**src/rtl/command_queue.sv**
```systemverilog
// Captures HPS commands written through the PIO bank using a toggle handshake.
// Commands are buffered in a first-word-fall-through FIFO and handed to the motion executor.
module command_queue #(
  parameter int DEPTH = 4,
  parameter int AW    = 2,
  parameter int W     = 32
) (
  input  logic         clk,
  input  logic         reset_n,
  input  logic [31:0]  flags_out,
  input  logic [W-1:0] cmd_type_in,
  input  logic [W-1:0] cmd_x_in,
  input  logic [W-1:0] cmd_y_in,
  input  logic [W-1:0] cmd_z_in,
  input  logic [W-1:0] cmd_e0_in,
  input  logic [W-1:0] cmd_e1_in,
  input  logic [W-1:0] cmd_f_in,
  input  logic [W-1:0] cmd_t_in,
  input  logic [W-1:0] cmd_dt_in,
  input  logic         exec_busy,
  output logic         cmd_valid,
  input  logic         cmd_ready,
  output logic [W-1:0] cmd_type,
  output logic [W-1:0] cmd_x,
  output logic [W-1:0] cmd_y,
  output logic [W-1:0] cmd_z,
  output logic [W-1:0] cmd_e0,
  output logic [W-1:0] cmd_e1,
  output logic [W-1:0] cmd_f,
  output logic [W-1:0] cmd_t,
  output logic [W-1:0] cmd_dt,
  output logic [31:0]  flags_in
);

  localparam int RW = 9 * W;

  logic [RW-1:0] mem_q [DEPTH];
  logic [AW-1:0] wr_ptr_q, rd_ptr_q;
  logic [AW:0]   count_q, count_d;
  logic          toggle_prev_q, ack_q, ovf_q;

  logic          new_cmd, abort, full, empty, pop, push, drop;
  logic [RW-1:0] head;
  logic [4:0]    count_ext;
  logic          unused_flags;

  assign unused_flags = &{1'b0, flags_out[31:2]};

  always_comb begin
    new_cmd = flags_out[0] ^ toggle_prev_q;
    abort   = flags_out[1];
    full    = (count_q == (AW+1)'(DEPTH));
    empty   = (count_q == '0);
    pop     = cmd_valid & cmd_ready;
    push    = new_cmd & ~abort & (~full | pop);
    drop    = new_cmd & ~abort & full & ~pop;
    count_d = count_q;
    case ({push, pop})
      2'b10:   count_d = count_q + 1'b1;
      2'b01:   count_d = count_q - 1'b1;
      default: count_d = count_q;
    endcase
  end

  always_ff @(posedge clk or negedge reset_n) begin
    if (!reset_n) begin
      wr_ptr_q      <= '0;
      rd_ptr_q      <= '0;
      count_q       <= '0;
      toggle_prev_q <= 1'b0;
      ack_q         <= 1'b0;
      ovf_q         <= 1'b0;
    end else begin
      toggle_prev_q <= flags_out[0];
      // Every toggle is acknowledged, even when dropped or aborted, so the HPS never stalls.
      if (new_cmd) ack_q <= flags_out[0];
      if (abort) begin
        wr_ptr_q <= '0;
        rd_ptr_q <= '0;
        count_q  <= '0;
        ovf_q    <= 1'b0;
      end else begin
        if (push) wr_ptr_q <= wr_ptr_q + 1'b1;
        if (pop)  rd_ptr_q <= rd_ptr_q + 1'b1;
        if (drop) ovf_q    <= 1'b1;
        count_q <= count_d;
      end
    end
  end

  always_ff @(posedge clk) begin
    if (push) begin
      mem_q[wr_ptr_q] <= {cmd_type_in, cmd_x_in, cmd_y_in, cmd_z_in, cmd_e0_in,
                          cmd_e1_in, cmd_f_in, cmd_t_in, cmd_dt_in};
    end
  end

  // Masking through cmd_valid keeps outputs at zero after reset without clearing memory.
  assign cmd_valid = ~empty;
  assign head      = cmd_valid ? mem_q[rd_ptr_q] : '0;
  assign {cmd_type, cmd_x, cmd_y, cmd_z, cmd_e0, cmd_e1, cmd_f, cmd_t, cmd_dt} = head;

  assign count_ext = 5'(count_q);
  assign flags_in  = {23'b0, empty & ~exec_busy & ~cmd_valid, count_ext[3:0],
                      ovf_q, empty, full, ack_q};

endmodule

```
**config.mk**
```make
export PLATFORM = ihp-sg13g2
export DESIGN_NAME = command_queue
export DESIGN_NICKNAME = d
export VERILOG_FILES = /design/src/rtl/command_queue.sv
export SDC_FILE = /design/constraint.sdc
export NUM_CORES = 1
export LEC_CHECK = 0
export BUFFER_PORTS_ARGS = -buffer_cell sg13g2_buf_2
export CORE_AREA = 18 18 586 447
export DETAILED_ROUTE_END_ITERATION = 10
export DIE_AREA = 0 0 604 465
export SLEW_MARGIN = 0
export SYNTH_ARGS = -nofsm -noshare
export SYNTH_HDL_FRONTEND = slang
export SYNTH_SLANG_ARGS = --single-unit
```
**constraint.sdc**
```tcl
create_clock -name clk -period 1.4 [get_ports clk]
set_input_delay 0.21 -clock clk [delete_from_list [all_inputs] [get_ports clk]]
set_output_delay 0.21 -clock clk [all_outputs]
set_load 0.05 [all_outputs]
```
**ihp-sg13g2_excerpts/config.mk**
```make
# Some lines of ihp-sg13g2/config.mk
# The design's config.mk overrides what is set with ?=.
export DONT_USE_CELLS += \
sg13g2_lgcp_1 \
sg13g2_sighold \
sg13g2_slgcp_1 \
sg13g2_dfrbp_2
export IO_PLACER_V ?= Metal2
export IO_PLACER_H ?= Metal3
export CORE_MARGIN ?= 17.5
export PLACE_DENSITY ?= 0.65
export MIN_ROUTING_LAYER    ?= Metal2
export MAX_ROUTING_LAYER    ?= Metal5
```
**ihp-sg13g2_excerpts/tech.lef**
```lef
# Some lines of ihp-sg13g2/lef/sg13g2_tech.lef
LAYER Metal1
  TYPE ROUTING ;
  DIRECTION HORIZONTAL ;
  PITCH 0.42 ;
  WIDTH 0.16 ;
END Metal1
LAYER Metal2
  TYPE ROUTING ;
  DIRECTION VERTICAL ;
  PITCH 0.48 ;
  WIDTH 0.20 ;
END Metal2
LAYER Metal3
  TYPE ROUTING ;
  DIRECTION HORIZONTAL ;
  PITCH 0.42 ;
  WIDTH 0.20 ;
END Metal3
LAYER Metal4
  TYPE ROUTING ;
  DIRECTION VERTICAL ;
  PITCH 0.48 ;
  WIDTH 0.20 ;
END Metal4
LAYER Metal5
  TYPE ROUTING ;
  DIRECTION HORIZONTAL ;
  PITCH 0.42 ;
  WIDTH 0.20 ;
END Metal5
# Some lines of ihp-sg13g2/lef/sg13g2_stdcell.lef
SITE CoreSite
  CLASS CORE ;
  SIZE 0.48 BY 3.78 ;
END CoreSite
```
**ihp-sg13g2_excerpts/setRC.tcl**
```tcl
# Some lines of ihp-sg13g2/setRC.tcl
# kohm/um and pF/um, for estimates until the routed wires are extracted.
set_layer_rc -layer Metal2 -resistance 2.53519E-03 -capacitance 1.69121E-04
set_layer_rc -layer Metal3 -resistance 1.54329E-03 -capacitance 1.82832E-04
set_layer_rc -layer Metal4 -resistance 6.31424E-04 -capacitance 1.66454E-04
set_layer_rc -layer Metal5 -resistance 6.84051E-04 -capacitance 8.57431E-05
set_wire_rc -signal -resistance 2.07259E-03 -capacitance 1.73072E-04
set_wire_rc -clock -resistance 2.48603E-03 -capacitance 1.44812E-04
```
**ihp-sg13g2_excerpts/cells.lib**
```liberty
/* Parts of the Liberty data used for synthesis and timing (excerpt, values as in the source). It
   holds, for a selection of cell families, the type with the most instances after synthesis (run
   1). Some cells of the worst setup path after layout (run 1) are included. Some of that path's
   arcs have their delay table, with only the index points near the path's slews and loads. Of an
   arc's conditions, only those that set its delay on the path are kept. Further tables are
   examples, with their first few index points only. Everything else is left out. */
/* ihp-sg13g2/lib/sg13g2_stdcell_typ_1p20V_25C.lib */
library (sg13g2_stdcell_typ_1p20V_25C) {
  delay_model : table_lookup;
  capacitive_load_unit (1,pf);
  leakage_power_unit : "1pW";
  time_unit : "1ns";
  voltage_unit : "1V";
  input_threshold_pct_fall : 50;
  input_threshold_pct_rise : 50;
  nom_temperature : 25;
  nom_voltage : 1.2;
  output_threshold_pct_fall : 50;
  output_threshold_pct_rise : 50;
  slew_lower_threshold_pct_fall : 20;
  slew_lower_threshold_pct_rise : 20;
  slew_upper_threshold_pct_fall : 80;
  slew_upper_threshold_pct_rise : 80;
  operating_conditions (sg13g2_stdcell_typ_1p20V_25C) {
    process : 1;
    temperature : 25;
    voltage : 1.2;
  }
  lu_table_template (TIMING_DELAY_7x7ds1) {
    variable_1 : input_net_transition;
    variable_2 : total_output_net_capacitance;
  }
  power_lut_template (passive_POWER_7x1ds1) {
    variable_1 : input_transition_time;
  }
  cell (sg13g2_and2_1) {
    area : 9.072;
    cell_leakage_power : 137.61;
    pin (X) {
      direction : "output";
      function : "(A*B)";
      max_capacitance : 0.3;
      timing () {
        related_pin : "A";
        timing_sense : positive_unate;
        timing_type : combinational;
        cell_fall (TIMING_DELAY_7x7ds1) {
          index_1 ("0.0186, 0.0966");
          index_2 ("0.001, 0.0234");
          values ( \
            "0.0563805, 0.112298", \
            "0.0899375, 0.147249" \
          );
        }
      }
    }
    pin (A) {
      direction : "input";
      capacitance : 0.00254256;
    }
    pin (B) {
      direction : "input";
      capacitance : 0.00253612;
    }
  }
  cell (sg13g2_buf_16) {
    area : 45.36;
    pin (X) {
      direction : "output";
      function : "A";
      max_capacitance : 4.8;
      timing () {
        related_pin : "A";
        timing_sense : positive_unate;
        timing_type : combinational;
        cell_rise (TIMING_DELAY_7x7ds1) {
          index_1 ("0.0186, 0.0966, 0.174");
          index_2 ("0.001, 0.3744, 0.624");
          values ( \
            "0.0559696, 0.129942, 0.174003", \
            "0.09361, 0.168776, 0.212744", \
            "0.118026, 0.195208, 0.238981" \
          );
        }
      }
    }
    pin (A) {
      direction : "input";
      capacitance : 0.0170499;
    }
  }
  cell (sg13g2_buf_2) {
    area : 9.072;
    pin (X) {
      direction : "output";
      function : "A";
      max_capacitance : 0.6;
      timing () {
        related_pin : "A";
        timing_sense : positive_unate;
        timing_type : combinational;
        cell_rise (TIMING_DELAY_7x7ds1) {
          index_1 ("0.0186, 0.0966");
          index_2 ("0.001, 0.0468");
          values ( \
            "0.0560683, 0.126202", \
            "0.0935084, 0.164723" \
          );
        }
      }
    }
    pin (A) {
      direction : "input";
      capacitance : 0.00261926;
    }
  }
  cell (sg13g2_dfrbpq_1) {
    area : 48.9888;
    cell_leakage_power : 510.516;
    pin (Q) {
      direction : "output";
      function : "IQ";
      max_capacitance : 0.3;
    }
    pin (CLK) {
      direction : "input";
      capacitance : 0.00276968;
      internal_power () {
        rise_power (passive_POWER_7x1ds1) {
          index_1 ("0.0186, 0.0966");
          values ( \
            "0.0110468, 0.0106605" \
          );
        }
      }
    }
    pin (D) {
      direction : "input";
      capacitance : 0.00141962;
    }
    pin (RESET_B) {
      direction : "input";
      capacitance : 0.00508666;
    }
    ff (IQ,IQN) {
      clear : "RESET_B'";
      clocked_on : "CLK";
      next_state : "D";
    }
  }
  cell (sg13g2_dfrbpq_2) {
    area : 50.8032;
    pin (Q) {
      direction : "output";
      function : "IQ";
      max_capacitance : 0.6;
      timing () {
        related_pin : "CLK";
        timing_sense : non_unate;
        timing_type : rising_edge;
        cell_rise (TIMING_DELAY_7x7ds1) {
          index_1 ("0.0186, 0.0966, 0.174");
          index_2 ("0.001, 0.0468, 0.078");
          values ( \
            "0.167479, 0.239245, 0.282804", \
            "0.205028, 0.276785, 0.320311", \
            "0.230715, 0.302456, 0.345941" \
          );
        }
      }
    }
    pin (CLK) {
      direction : "input";
      capacitance : 0.00277906;
    }
    pin (D) {
      direction : "input";
      capacitance : 0.00142328;
    }
    pin (RESET_B) {
      direction : "input";
      capacitance : 0.00513072;
    }
    ff (IQ,IQN) {
      clear : "RESET_B'";
      clocked_on : "CLK";
      next_state : "D";
    }
  }
  cell (sg13g2_mux2_1) {
    area : 18.144;
    cell_leakage_power : 246.339;
    pin (X) {
      direction : "output";
      function : "(!S*A0)+(S*A1)";
      max_capacitance : 0.3;
    }
    pin (A0) {
      direction : "input";
      capacitance : 0.00278055;
    }
    pin (A1) {
      direction : "input";
      capacitance : 0.00288461;
    }
    pin (S) {
      direction : "input";
      capacitance : 0.00505031;
    }
  }
  cell (sg13g2_mux4_1) {
    area : 38.1024;
    pin (X) {
      direction : "output";
      function : "(A0*(!S0*!S1))+(A1*(S0*!S1))+(A2*(!S0*S1))+(A3*(S0*S1))";
      max_capacitance : 0.3;
      timing () {
        related_pin : "S0";
        timing_sense : negative_unate;
        timing_type : combinational;
        when : "(A2 * !A3 * S1)";
        cell_fall (TIMING_DELAY_7x7ds1) {
          index_1 ("0.0186, 0.0966, 0.174");
          index_2 ("0.001, 0.0234, 0.039");
          values ( \
            "0.194835, 0.275779, 0.316005", \
            "0.234428, 0.315231, 0.355565", \
            "0.259685, 0.3404, 0.380296" \
          );
        }
      }
    }
    pin (A0) {
      direction : "input";
      capacitance : 0.0027824;
    }
    pin (A1) {
      direction : "input";
      capacitance : 0.00275974;
    }
    pin (A2) {
      direction : "input";
      capacitance : 0.00278105;
    }
    pin (A3) {
      direction : "input";
      capacitance : 0.00284281;
    }
    pin (S0) {
      direction : "input";
      capacitance : 0.00824878;
    }
    pin (S1) {
      direction : "input";
      capacitance : 0.00501805;
    }
  }
}
```
## The excerpt's cells in the synthesized netlist (run 1)

Cells by type:

| cell | count | total area (sq um) |
|---|---|---|
| dfrbpq_1 | 1162 | 56925.0 |
| mux2_1 | 1154 | 20938.2 |
| and2_1 | 289 | 2621.8 |
| mux4_1 | 288 | 10973.5 |
| buf_2 | 32 | 290.3 |
| buf_16 | 20 | 907.2 |
| types not in the excerpt (26) | 278 | 3458.2 |
| total | 3223 | 96114.2 |

## Cell delays on the worst setup path of the routed design (run 1)

Extracted parasitics: loads include the wires, and delays are computed at the effective capacitance, not at the whole load.

| start of the path | value |
|---|---|
| path kind | reg-to-output |
| launch clock arrival | 0.4260 ns |

Arcs:

| cell | pins | edges | input wire delay (ns) | input slew (ns) | output load (pF) | cell delay (ns) | arrival at the output (ns) |
|---|---|---|---|---|---|---|---|
| dfrbpq_2 | CLK to Q | rise to rise | 0.0000 | 0.0250 | 0.0228 | 0.2046 | 0.6306 |
| buf_2 | A to X | rise to rise | 0.0002 | 0.0581 | 0.0157 | 0.0976 | 0.7283 |
| buf_8 | A to X | rise to rise | 0.0003 | 0.0434 | 0.0587 | 0.0897 | 0.8183 |
| buf_16 | A to X | rise to rise | 0.0024 | 0.0420 | 0.1280 | 0.0899 | 0.9107 |
| buf_16 | A to X | rise to rise | 0.0031 | 0.0454 | 0.0371 | 0.0760 | 0.9898 |
| buf_16 | A to X | rise to rise | 0.0005 | 0.0240 | 0.0936 | 0.0764 | 1.0667 |
| mux4_1 | S0 to X | rise to fall | 0.0018 | 0.0360 | 0.0174 | 0.2629 | 1.3314 |
| and2_1 | A to X | fall to fall | 0.0004 | 0.0844 | 0.0149 | 0.1200 | 1.4518 |
| buf_8 | A to X | fall to fall | 0.0003 | 0.0559 | 0.0569 | 0.1002 | 1.5523 |

| end of the path | value |
|---|---|
| arrival time | 1.5533 ns |
| required time | 1.1900 ns |
| path slack | -0.3633 ns |

==> results of run 1 <==
[cell usage after synthesis]
library cell,n
dfrbpq_1,1162
mux2_1,1154
and2_1,289
mux4_1,288
buf_1,107
buf_4,60
buf_8,55
buf_2,32
buf_16,20
a21oi_1,10
inv_1,7
nor2_1,7
nand3_1,5
nand2_1,3
nor2b_1,3
nand4_1,2
nor4_1,2
o21ai_1,2
xor2_1,2
a21o_1,1
a221oi_1,1
a22oi_1,1
and4_1,1
nand2b_1,1
nand3b_1,1
nor2_2,1
nor2b_2,1
nor3_1,1
or3_1,1
tiehi,1
tielo,1
xnor2_1,1
[power breakdown]
part | internal [mW] | switching [mW]
logic | 11.0 | 6.16
registers | 59.4 | 3.60
clock network | 21.8 | 10.6
[worst max path at each step]
stage,endpoint,slack (ns)
after floorplan,cmd_dt[0],0.02
after detailed placement,mem_q[3][47],-0.50
after global routing,cmd_e0[18],-0.59
final,cmd_x[1],-0.36
after global placement,mem_q[3][184],-0.22
after CTS,cmd_e1[11],-0.52
[routing by layer]
layer / up-vias / track usage, % / routed length, um
Metal5: - / 0 / 0
Metal4: 0 / 0.08024 / 1812
Metal3: 211 / 15.19 / 90580
Metal2: 14680 / 20.05 / 102300
Metal1: 16980 / - / -
[through the flow]
step	hold slack, ns	util [%]	instances	setup slack, ns	cell area [sq um]
after floorplan	0.2422	-	4397	0.01563	104600
after global placement	0.3035	46.77	5181	-0.2226	113300
after detailed placement	0.3091	46.77	5182	-0.4998	113300
after CTS	0.01201	55.70	5745	-0.5241	135000
after global routing	0.02076	56.34	5760	-0.5872	136500
final	0.1616	56.34	5760	-0.3633	136500
[area by class of cell]
| cell class | instances | share of cell area, % |
|---|---|---|
| Antenna cell | 1 | 0.003987 |
| Inverter | 7 | 0.03721 |
| Sequential cell | 1162 | 41.70 |
| Timing Repair Buffer | 1426 | 19.31 |
| Clock buffer | 210 | 6.977 |
| Multi-Input combinational cell | 1778 | 25.72 |
| Tie cell | 1176 | 6.251 |
[kinds of logic after synthesis]
kind of cell	after synthesis
AO/OA/AOI/OAI	15
flip-flops	1162
other	2
multiplexers	1442
buffers and inverters	281
AND/OR/NAND/NOR	318
XOR/XNOR	3
[flip-flops by register name, indices dropped and copies added, names as in the netlist]
register and count:
ovf_q 1, mem_q 1152, rd_ptr_q 2, toggle_prev_q 1
count_q 3, ack_q 1, wr_ptr_q 2
[critical path: stages, from the launching register on]
cell	delay [ns]
dfrbpq_2	0.20
buf_2	0.10
buf_8	0.09
buf_16	0.09
buf_16	0.08
buf_16	0.08
mux4_1	0.26
and2_1	0.12
buf_8	0.10
[cell usage in the layout, fill, tap and decap left out, types with 2 or more instances in the layout]
| master | n |
|---|---|
| o21ai_1 | 2 |
| tiehi | 1152 |
| nand3_1 | 5 |
| tielo | 24 |
| xor2_1 | 2 |
| nor4_1 | 2 |
| buf_4 | 180 |
| and2_2 | 57 |
| nor2_1 | 6 |
| buf_16 | 366 |
| mux2_1 | 1154 |
| mux4_1 | 288 |
| dfrbpq_1 | 1158 |
| a21oi_1 | 10 |
| nand4_1 | 2 |
| nor2_2 | 2 |
| nor2b_1 | 3 |
| dfrbpq_2 | 4 |
| and2_1 | 232 |
| inv_1 | 6 |
| nand2_1 | 3 |
| buf_8 | 335 |
| buf_2 | 364 |
| buf_1 | 100 |
| dlygate4sd3_1 | 291 |
[what timing repair did]
action                                  4_1_cts  5_1_grt
setup buffers                                64       22
hold buffers                                291        0
hold endpoints to repair                   1158        0
pin swaps                                    87       44
endpoints found under the setup margin     1025     1388
gates resized for setup                     772      176
==> impl_metrics.py, run 1 <==
metrics = {
    "run_status": {
        "status": "finished with violations",
        "violations": "fanout limit, setup timing",
    },
    "detailed_routing": {
        "ant_nets": 0,
        "drc_errors": 0,
        "via_per_inst": 5.534,
        "wl_per_cell_um": 33.80,
        "vias": 31880,
        "wl_um": 194700,
        "drt_pass1_iterations": 4,
        "drt_iter0_markers": 1014,
    },
    "grt": {
        "grtUsageTotal_pct": 8.732,
        "grt_overflow": 0,
        "grt_pass1_vias": 36370,
        "antenna_found_initial": 1,
        "grt_pass1_wl_um": 286400,
        "grt_max_degree": 17,
    },
    "synth": {
        "synth_xor_area_share_pct": 0.04531,
        "yosysWarnings": 1,
        "synth_top_area_share_pct": 59.23,
        "ys_types": 32,
        "yosysTopAreaCell": "dfrbpq_1",
        "ys_ff_latch": 1162,
        "synth_mux_area_share_pct": 33.20,
        "avgSynthCellArea_sq_um": 29.82,
        "synth_area_sq_um": 96110,
        "postSynthCellCount": 3223,
        "synth_area_leaders": "dfrbpq_1, mux2_1, mux4_1, and2_1, buf_8",
        "ys_seq_area_share_pct": 59.23,
        "synth_simple_gate_area_share_pct": 3.009,
        "synth_comb_area_leader": "multiplexers",
        "synth_compound_area_share_pct": 0.1529,
    },
    "cells_and_area": {
        "multi_input_area_sq_um": 35110,
        "fillers": 11400,
        "area_growth_pct": 42.05,
        "nets": 6070,
        "register_area_sq_um": 56930,
        "drive_gt1_share_pct": 22.78,
    },
    "die": {
        "rows": 113,
        "initial_utilization_pct": 39.66,
        "num_tap_cells": 0,
        "die_w_um": 604,
        "io_pins": 645,
        "die_y_um": 465,
        "dieArea_sq_um": 280900,
        "core-area_sq_um": 242300,
    },
    "worst_setup_path": {
        "worstPathArrival_ns": 1.55,
        "worst_r2r_path_depth": 15,
        "required_ns": 1.19,
        "worst_r2r_startpoint": "toggle_prev_q",
        "reg2reg_slack_ns": -0.16,
        "crit_path_max_fanout": 7,
        "rr_endpoint": "wr_ptr_q[1]",
        "criticalPathCategory": "reg -> out",
        "startpoint_type": "flop",
        "crit_start": "rd_ptr_q[0]",
        "end_kind": "output pin",
    },
    "clock_network": {
        "cts_buffers": 195,
        "htree_levels": 5,
        "clock_path_buffers": 4,
        "cts_tree": "done",
        "cts_sinks": 1162,
        "clk_pin_slew_worst_paths_ns": 0.03,
        "insertion_delay_ns": 0.43,
        "cts_root_buffer": "buf_16",
    },
    "sta": {
        "clock_skew_ns": 0.009153,
        "setup_viol": 1111,
        "period_share_pct": 125.9,
        "worst_slew_pin_slew_ns": 0.2839,
        "rsz0062_at_grt": "true",
        "maxSlewViolCount": 0,
        "drv_fanout": 1,
        "finalCriticalPeriod_ns": 1.763,
        "hold_viol_final": 0,
        "setup_slack_ns": -0.3633,
        "fin_setup_tns_ns": -109.36,
        "maxSlewHeadroom_pct": 88.68,
        "timing.fmax_ghz": 0.5671,
    },
    "run": {
        "maxCapViolCount": 0,
    },
    "placement": {
        "hpwl_um": 143100,
        "port_buffers": 590,
        "finalWeightedCongestion": 0.5272,
    },
    "power": {
        "total_power_mw": 112.5,
        "p_leak_nw": 8119,
        "vdd_drop_max_v": 0.03051,
        "power_density_nw_per_um2": 824.1,
    },
    "min_path": {
        "min_path_type": "in -> reg",
        "hold_path_depth": 3,
        "min_to": "rd_ptr_q[1]",
        "worstHoldStart": "flags_out[1]",
    },
}
No activity file was read; power rests on OpenSTA's default activity.
==> run 2: changes to the inputs <==
--- a/config.mk
+++ b/config.mk
@@ -9,6 +9,7 @@
 export CORE_AREA = 18 18 586 447
 export DETAILED_ROUTE_END_ITERATION = 10
 export DIE_AREA = 0 0 604 465
+export PLACE_DENSITY = 0.63
 export SLEW_MARGIN = 0
 export SYNTH_ARGS = -nofsm -noshare
 export SYNTH_HDL_FRONTEND = slang
==> impl_metrics.py, run 2 (same netlist as run 1, synthesis figures left out) <==
metrics = {
    "run_status": {
        "status": "finished with violations",
        "violations": "fanout limit, setup timing",
    },
    "die": {
        "die_y_um": 465,
        "num_tap_cells": 0,
        "initial_utilization_pct": 39.66,
        "rows": 113,
        "dieArea_sq_um": 280900,
        "io_pins": 645,
        "die_w_um": 604,
        "core-area_sq_um": 242300,
    },
    "cells_and_area": {
        "nets": 6068,
        "reg.largest.list": "mem_q: 1152 flops, count_q: 3 flops",
        "largest_reg_flops": 1152,
        "area_growth_pct": 41.41,
        "regMostFlops": "mem_q",
        "utilization_pct": 56.08,
        "drive_gt1_share_pct": 22.06,
        "final_common_cell": "dfrbpq_1",
        "final_cell_mix": "dfrbpq_1, mux2_1, tiehi",
        "layout.cells.non_filler": 5758,
    },
    "worst_setup_path": {
        "criticalPathCategory": "reg -> out",
        "worstPathArrival_ns": 1.50,
        "end_kind": "output pin",
        "required_ns": 1.19,
        "worst_r2r_path_depth": 9,
        "startpoint_type": "flop",
        "reg2reg_slack_ns": -0.06,
        "crit_path_max_fanout": 8,
    },
    "grt": {
        "grtUsageTotal_pct": 8.626,
        "grt_overflow": 0,
        "grt_max_degree": 17,
        "grt_pass1_wl_um": 283100,
        "grt_pass1_vias": 35940,
        "antenna_found_initial": 2,
    },
    "sta": {
        "maxSlewHeadroom_pct": 89.62,
        "finalCriticalPeriod_ns": 1.709,
        "timing.fmax_ghz": 0.5853,
        "hold_viol_final": 0,
        "worst_slew_pin_slew_ns": 0.2602,
        "rsz0062_at_grt": "true",
        "period_share_pct": 122.0,
        "clock_skew_ns": 0.009478,
        "drv_fanout": 1,
        "setup_viol": 1277,
        "setup_slack_ns": -0.3085,
        "maxSlewViolCount": 0,
    },
    "detailed_routing": {
        "drt_pass1_iterations": 5,
        "ant_nets": 0,
        "wl_per_cell_um": 33.70,
        "vias": 31630,
        "via_per_inst": 5.493,
        "wl_um": 194000,
        "drt_iter0_markers": 1057,
        "drc_errors": 0,
    },
    "clock_network": {
        "cts_tree": "done",
        "cts_sinks": 1162,
        "insertion_delay_ns": 0.43,
        "clock_path_buffers": 4,
        "clk_pin_slew_worst_paths_ns": 0.03,
        "htree_levels": 5,
        "cts_root_buffer": "buf_16",
        "cts_buffers": 195,
    },
    "power": {
        "power_density_nw_per_um2": 825.2,
        "vdd_drop_max_v": 0.02216,
        "p_leak_nw": 8109,
    },
    "min_path": {
        "min_path_type": "in -> reg",
        "hold_path_depth": 2,
    },
    "placement": {
        "dpl.cell_count": 5189,
        "finalWeightedCongestion": 0.5223,
        "hpwl_um": 144600,
        "port_buffers": 590,
    },
    "run": {
        "maxCapViolCount": 0,
    },
}
run 2: report_power, final:
part,internal (mW),switching (mW)
clock,21.8,10.6
sequential,59.4,3.58
combinational,10.7,6.08
run 2: path summary, 6_finish.rpt:
| kind | startpoint | endpoint |
|---|---|---|
| hold / removal | flags_out[0] | toggle_prev_q |
| setup / recovery | rd_ptr_q[0] | cmd_z[6] |
| setup reg to reg | toggle_prev_q | mem_q[3][25] |
| max in group asynchronous | reset_n | wr_ptr_q[0] |
| hold reg to reg | mem_q[1][33] | mem_q[1][33] |
| min in group asynchronous | reset_n | count_q[1] |
run 2: layer usage:
| layer | GRT usage, % | wire, um | vias to the layer above |
|---|---|---|---|
| Metal2 | 19.75 | 103100 | 14540 |
| Metal1 | - | - | 16970 |
| Metal5 | 0 | 0 | - |
| Metal3 | 15.09 | 90070 | 128 |
| Metal4 | 0.02480 | 854 | 0 |
run 2: cell type report:
class                           count  area [sq um]
Antenna cell                        1         5.443
Clock buffer                      210          9526
Fill cell                       11540        106400
Inverter                            7         43.55
Tie cell                         1176          8535
Multi-Input combinational cell   1778         35080
Timing Repair Buffer             1424         25780
Sequential cell                  1162         56930
run 2: repair_timing:
action,4_1_cts,5_1_grt
pin swaps,83,73
gates resized for setup,400,440
setup endpoints to repair,1164,1420
setup buffers,17,53
endpoints found under the hold margin,1159,0
hold buffers,292,0
run 2: critical path, stage by stage (launching register included):
cell	delay, ns
dfrbpq_2	0.20
buf_16	0.09
buf_8	0.12
buf_16	0.11
buf_8	0.09
mux4_1	0.25
and2_1	0.10
buf_4	0.11
run 2: stage by stage:
| stage | cell area [sq um] | setup WS [ns] | TNS (ns) | power, mW | hold slack [ns] |
|---|---|---|---|---|---|
| floorplan | 104600 | 0.01563 | 0 | 73.03 | 0.2422 |
| global placement | 113800 | -0.1777 | -115.20 | 77.68 | 0.3047 |
| detailed placement | 113800 | -0.2188 | -145.92 | 78.04 | 0.3068 |
| CTS | 131200 | -0.4977 | -173.76 | 111.9 | 0.1589 |
| global route | 135900 | -0.5319 | -257.56 | 115.9 | 0.1508 |
| finish | 135900 | -0.3085 | -124.49 | 112.2 | 0.3004 |
==> run 3: changes to the inputs <==
--- a/config.mk
+++ b/config.mk
@@ -5,11 +5,12 @@
 export SDC_FILE = /design/constraint.sdc
 export NUM_CORES = 1
 export LEC_CHECK = 0
+export ABC_AREA = 1
 export BUFFER_PORTS_ARGS = -buffer_cell sg13g2_buf_2
-export CORE_AREA = 18 18 586 447
+export CORE_AREA = 18 18 607 463
 export DETAILED_ROUTE_END_ITERATION = 10
-export DIE_AREA = 0 0 604 465
-export PLACE_DENSITY = 0.63
+export DIE_AREA = 0 0 625 481
+export PLACE_DENSITY = 0.62
 export SLEW_MARGIN = 0
 export SYNTH_ARGS = -nofsm -noshare
 export SYNTH_HDL_FRONTEND = slang
==> impl_metrics.py, run 3 <==
metrics = {
    "run_status": {
        "status": "finished with violations",
        "violations": "fanout limit, setup timing",
    },
    "die": {
        "dieArea_sq_um": 300600,
        "die_y_um": 481,
        "initial_utilization_pct": 39.80,
        "io_pins": 645,
        "die_w_um": 625,
        "num_tap_cells": 0,
        "core-area_sq_um": 260300,
        "rows": 117,
    },
    "sta": {
        "rsz0062_at_grt": "true",
        "hold_viol_final": 0,
        "maxSlewViolCount": 0,
        "drv_fanout": 1,
        "finalCriticalPeriod_ns": 1.775,
        "period_share_pct": 126.8,
        "worst_slew_pin_slew_ns": 0.2259,
        "timing.fmax_ghz": 0.5633,
        "maxSlewHeadroom_pct": 90.99,
        "clock_skew_ns": 0.01080,
        "setup_viol": 815,
        "setup_slack_ns": -0.3753,
    },
    "grt": {
        "grt_max_degree": 17,
        "grt_pass1_wl_um": 364600,
        "grt_overflow": 0,
        "grtUsageTotal_pct": 10.10,
        "grt_pass1_vias": 51410,
        "antenna_found_initial": 0,
    },
    "synth": {
        "synth_xor_area_share_pct": 0.05605,
        "yosysTopAreaCell": "dfrbpq_1",
        "synth_ff_type": "dfrbpq_1",
        "synth_area_leaders": "dfrbpq_1, o21ai_1, a21oi_1, nand2_1, nand2b_1",
        "ys_ff_latch": 1162,
        "synth_simple_gate_area_share_pct": 15.90,
        "ys_types": 24,
        "synth_mux_area_share_pct": 0,
        "yosys-top-cells-count": "dfrbpq_1, o21ai_1, nand2_1",
        "synth_compound_area_share_pct": 17.75,
        "synth_top_area_share_pct": 54.95,
        "ys_seq_area_share_pct": 54.95,
        "avgSynthCellArea_sq_um": 16.27,
        "synth_most_common_cell": "dfrbpq_1",
        "synth_area_sq_um": 103600,
        "yosysWarnings": 1,
        "synth_comb_area_leader": "compound AO/OA/AOI/OAI gates",
        "postSynthCellCount": 6367,
    },
    "worst_setup_path": {
        "slowest_delay_ns": 0.22,
        "crit_slowest_cell": "dfrbpq_2",
        "worst_r2r_startpoint": "count_q[1]",
        "crit_path_max_fanout": 8,
        "criticalPathCategory": "reg -> out",
        "crit_start": "rd_ptr_q[0]",
        "worstPathArrival_ns": 1.57,
        "cp_common_cell": "buf_8",
        "required_ns": 1.19,
        "rr_endpoint": "mem_q[0][0]",
        "worst_r2r_path_depth": 13,
        "end_kind": "output pin",
        "cp-endpoint": "cmd_t[2]",
        "startpoint_type": "flop",
        "path_cells": "inv_8 -> buf_2 -> buf_8 -> buf_8 -> buf_4 -> nand2b_1 -> nand3_1 -> a21oi_2 -> buf_8",
        "reg2reg_slack_ns": -0.28,
    },
    "placement": {
        "preCtsSetupSlack_ns": -0.5100,
        "hpwl_um": 180300,
        "port_buffers": 590,
        "finalWeightedCongestion": 0.4964,
    },
    "detailed_routing": {
        "ant_nets": 0,
        "wl_um": 243500,
        "drc_errors": 0,
        "wl_per_cell_um": 26.54,
        "drt_pass1_iterations": 5,
        "drt_iter0_markers": 2718,
        "vias": 49880,
        "via_per_inst": 5.437,
    },
    "clock_network": {
        "cts_root_buffer": "buf_16",
        "cts_buffers": 195,
        "htree_levels": 5,
        "insertion_delay_ns": 0.44,
        "clk_pin_slew_worst_paths_ns": 0.02,
        "clock_path_buffers": 4,
        "cts_tree": "done",
        "cts_sinks": 1162,
    },
    "cells_and_area": {
        "area_growth_pct": 44.87,
        "reg.largest.list": "mem_q: 1152 flops, count_q: 3 flops",
        "regMostFlops": "mem_q",
        "final_cell_mix": "o21ai_1, dfrbpq_1, tiehi",
        "utilization_pct": 57.66,
        "nets": 9483,
        "num_antenna_cells": 0,
        "largest_reg_flops": 1152,
        "drive_gt1_share_pct": 21.92,
    },
    "power": {
        "vdd_drop_max_v": 0.02896,
        "switching_share_pct": 27.76,
        "p_switching_mw": 42.38,
        "seqPwrFrac_pct": 43.5,
        "p_leak_nw": 8360,
        "p_comb_share_pct": 35.1,
        "p_int_mw": 110.3,
        "power_density_nw_per_um2": 1017,
        "clkPwrFrac_pct": 21.3,
    },
    "min_path": {
        "min_path_type": "in -> reg",
    },
    "run": {
        "maxCapViolCount": 0,
    },
}
==> run 3: cell types whose count changed after synthesis, moves of 575 or more <==
cell,change
o21ai_1,+1155
mux2_1,-1154
nand2_1,+871
a21oi_1,+860
inv_1,+581
nand2b_1,+575
==> run 3: through the flow <==
step | TNS [ns] | cell area, sq um | hold slack (ns) | cells | total power, mW
after floorplan | -2.400 | 112500 | 0.2422 | 7541 | 90.64
after global placement | -191.72 | 122900 | 0.2733 | 8583 | 104.8
after detailed placement | -185.50 | 123000 | 0.2777 | 8594 | 105.7
after CTS | -177.59 | 147600 | 0.007995 | 9147 | 150.5
after global routing | -310.96 | 150100 | 0.03614 | 9173 | 158.7
final | -103.74 | 150100 | 0.1420 | 9173 | 152.6
==> run 3: power by group through the flow <==
stage | Sequential, mW | Clock [mW] | Combinational (mW)
floorplan | 65.3 | 0 | 25.3
global placement | 66.4 | 0 | 38.4
detailed placement | 66.7 | 0 | 39.0
CTS | 66.4 | 32.8 | 51.2
global route | 67.4 | 34.1 | 57.2
finish | 66.5 | 32.6 | 53.6
==> run 3: worst min-delay path by stage <==
stage	start	endpoint	slack, ns	depth (start not counted)
finish	cmd_ready	ovf_q	0.14	5
global placement	mem_q[1][169]	mem_q[1][169]	0.27	2
detailed placement	mem_q[1][285]	mem_q[1][285]	0.28	2
CTS	cmd_ready	ovf_q	0.008	5
global route	cmd_ready	ovf_q	0.04	5
floorplan	flags_out[0]	toggle_prev_q	0.24	0
==> run 3: area by class of cell <==
class	count	area (sq um)
Sequential cell	1162	56930
Fill cell	13190	110200
Clock buffer	210	9526
Clock inverter	1	5.443
Inverter	591	3251
Tie cell	1176	8535
Multi-Input combinational cell	4077	37260
Timing Repair Buffer	1956	34550
==> run 3: kinds of logic after synthesis <==
group,after synthesis
AOI/OAI and AO/OA,2027
xor gates and xnor gates,4
buffers and inverters,1126
DFF,1162
other,2
and+or+nand+nor,2046
==> run 3: metal layers <==
metal | GRT usage (%) | wire length, um | vias up
Metal2 | 24.29 | 129700 | 22960
Metal5 | 0 | 38 | -
Metal3 | 16.68 | 108100 | 760
Metal4 | 0.1411 | 5628 | 5
Metal1 | - | - | 26150
==> run 3: repair_timing <==
item	CTS	global route
setup buffers	57	47
hold buffers	291	0
endpoints found under the setup margin	910	1412
hold endpoints to repair	1160	0
gates resized for setup	1227	280
pin swaps	284	174
==> run 3: critical path: cells and delay by family (launching register included) <==
kind	cells	cell delay, ns
buffers and inverters	6	0.57
DFF	1	0.22
and+or+nand+nor	2	0.15
AOI/OAI and AO/OA	1	0.18
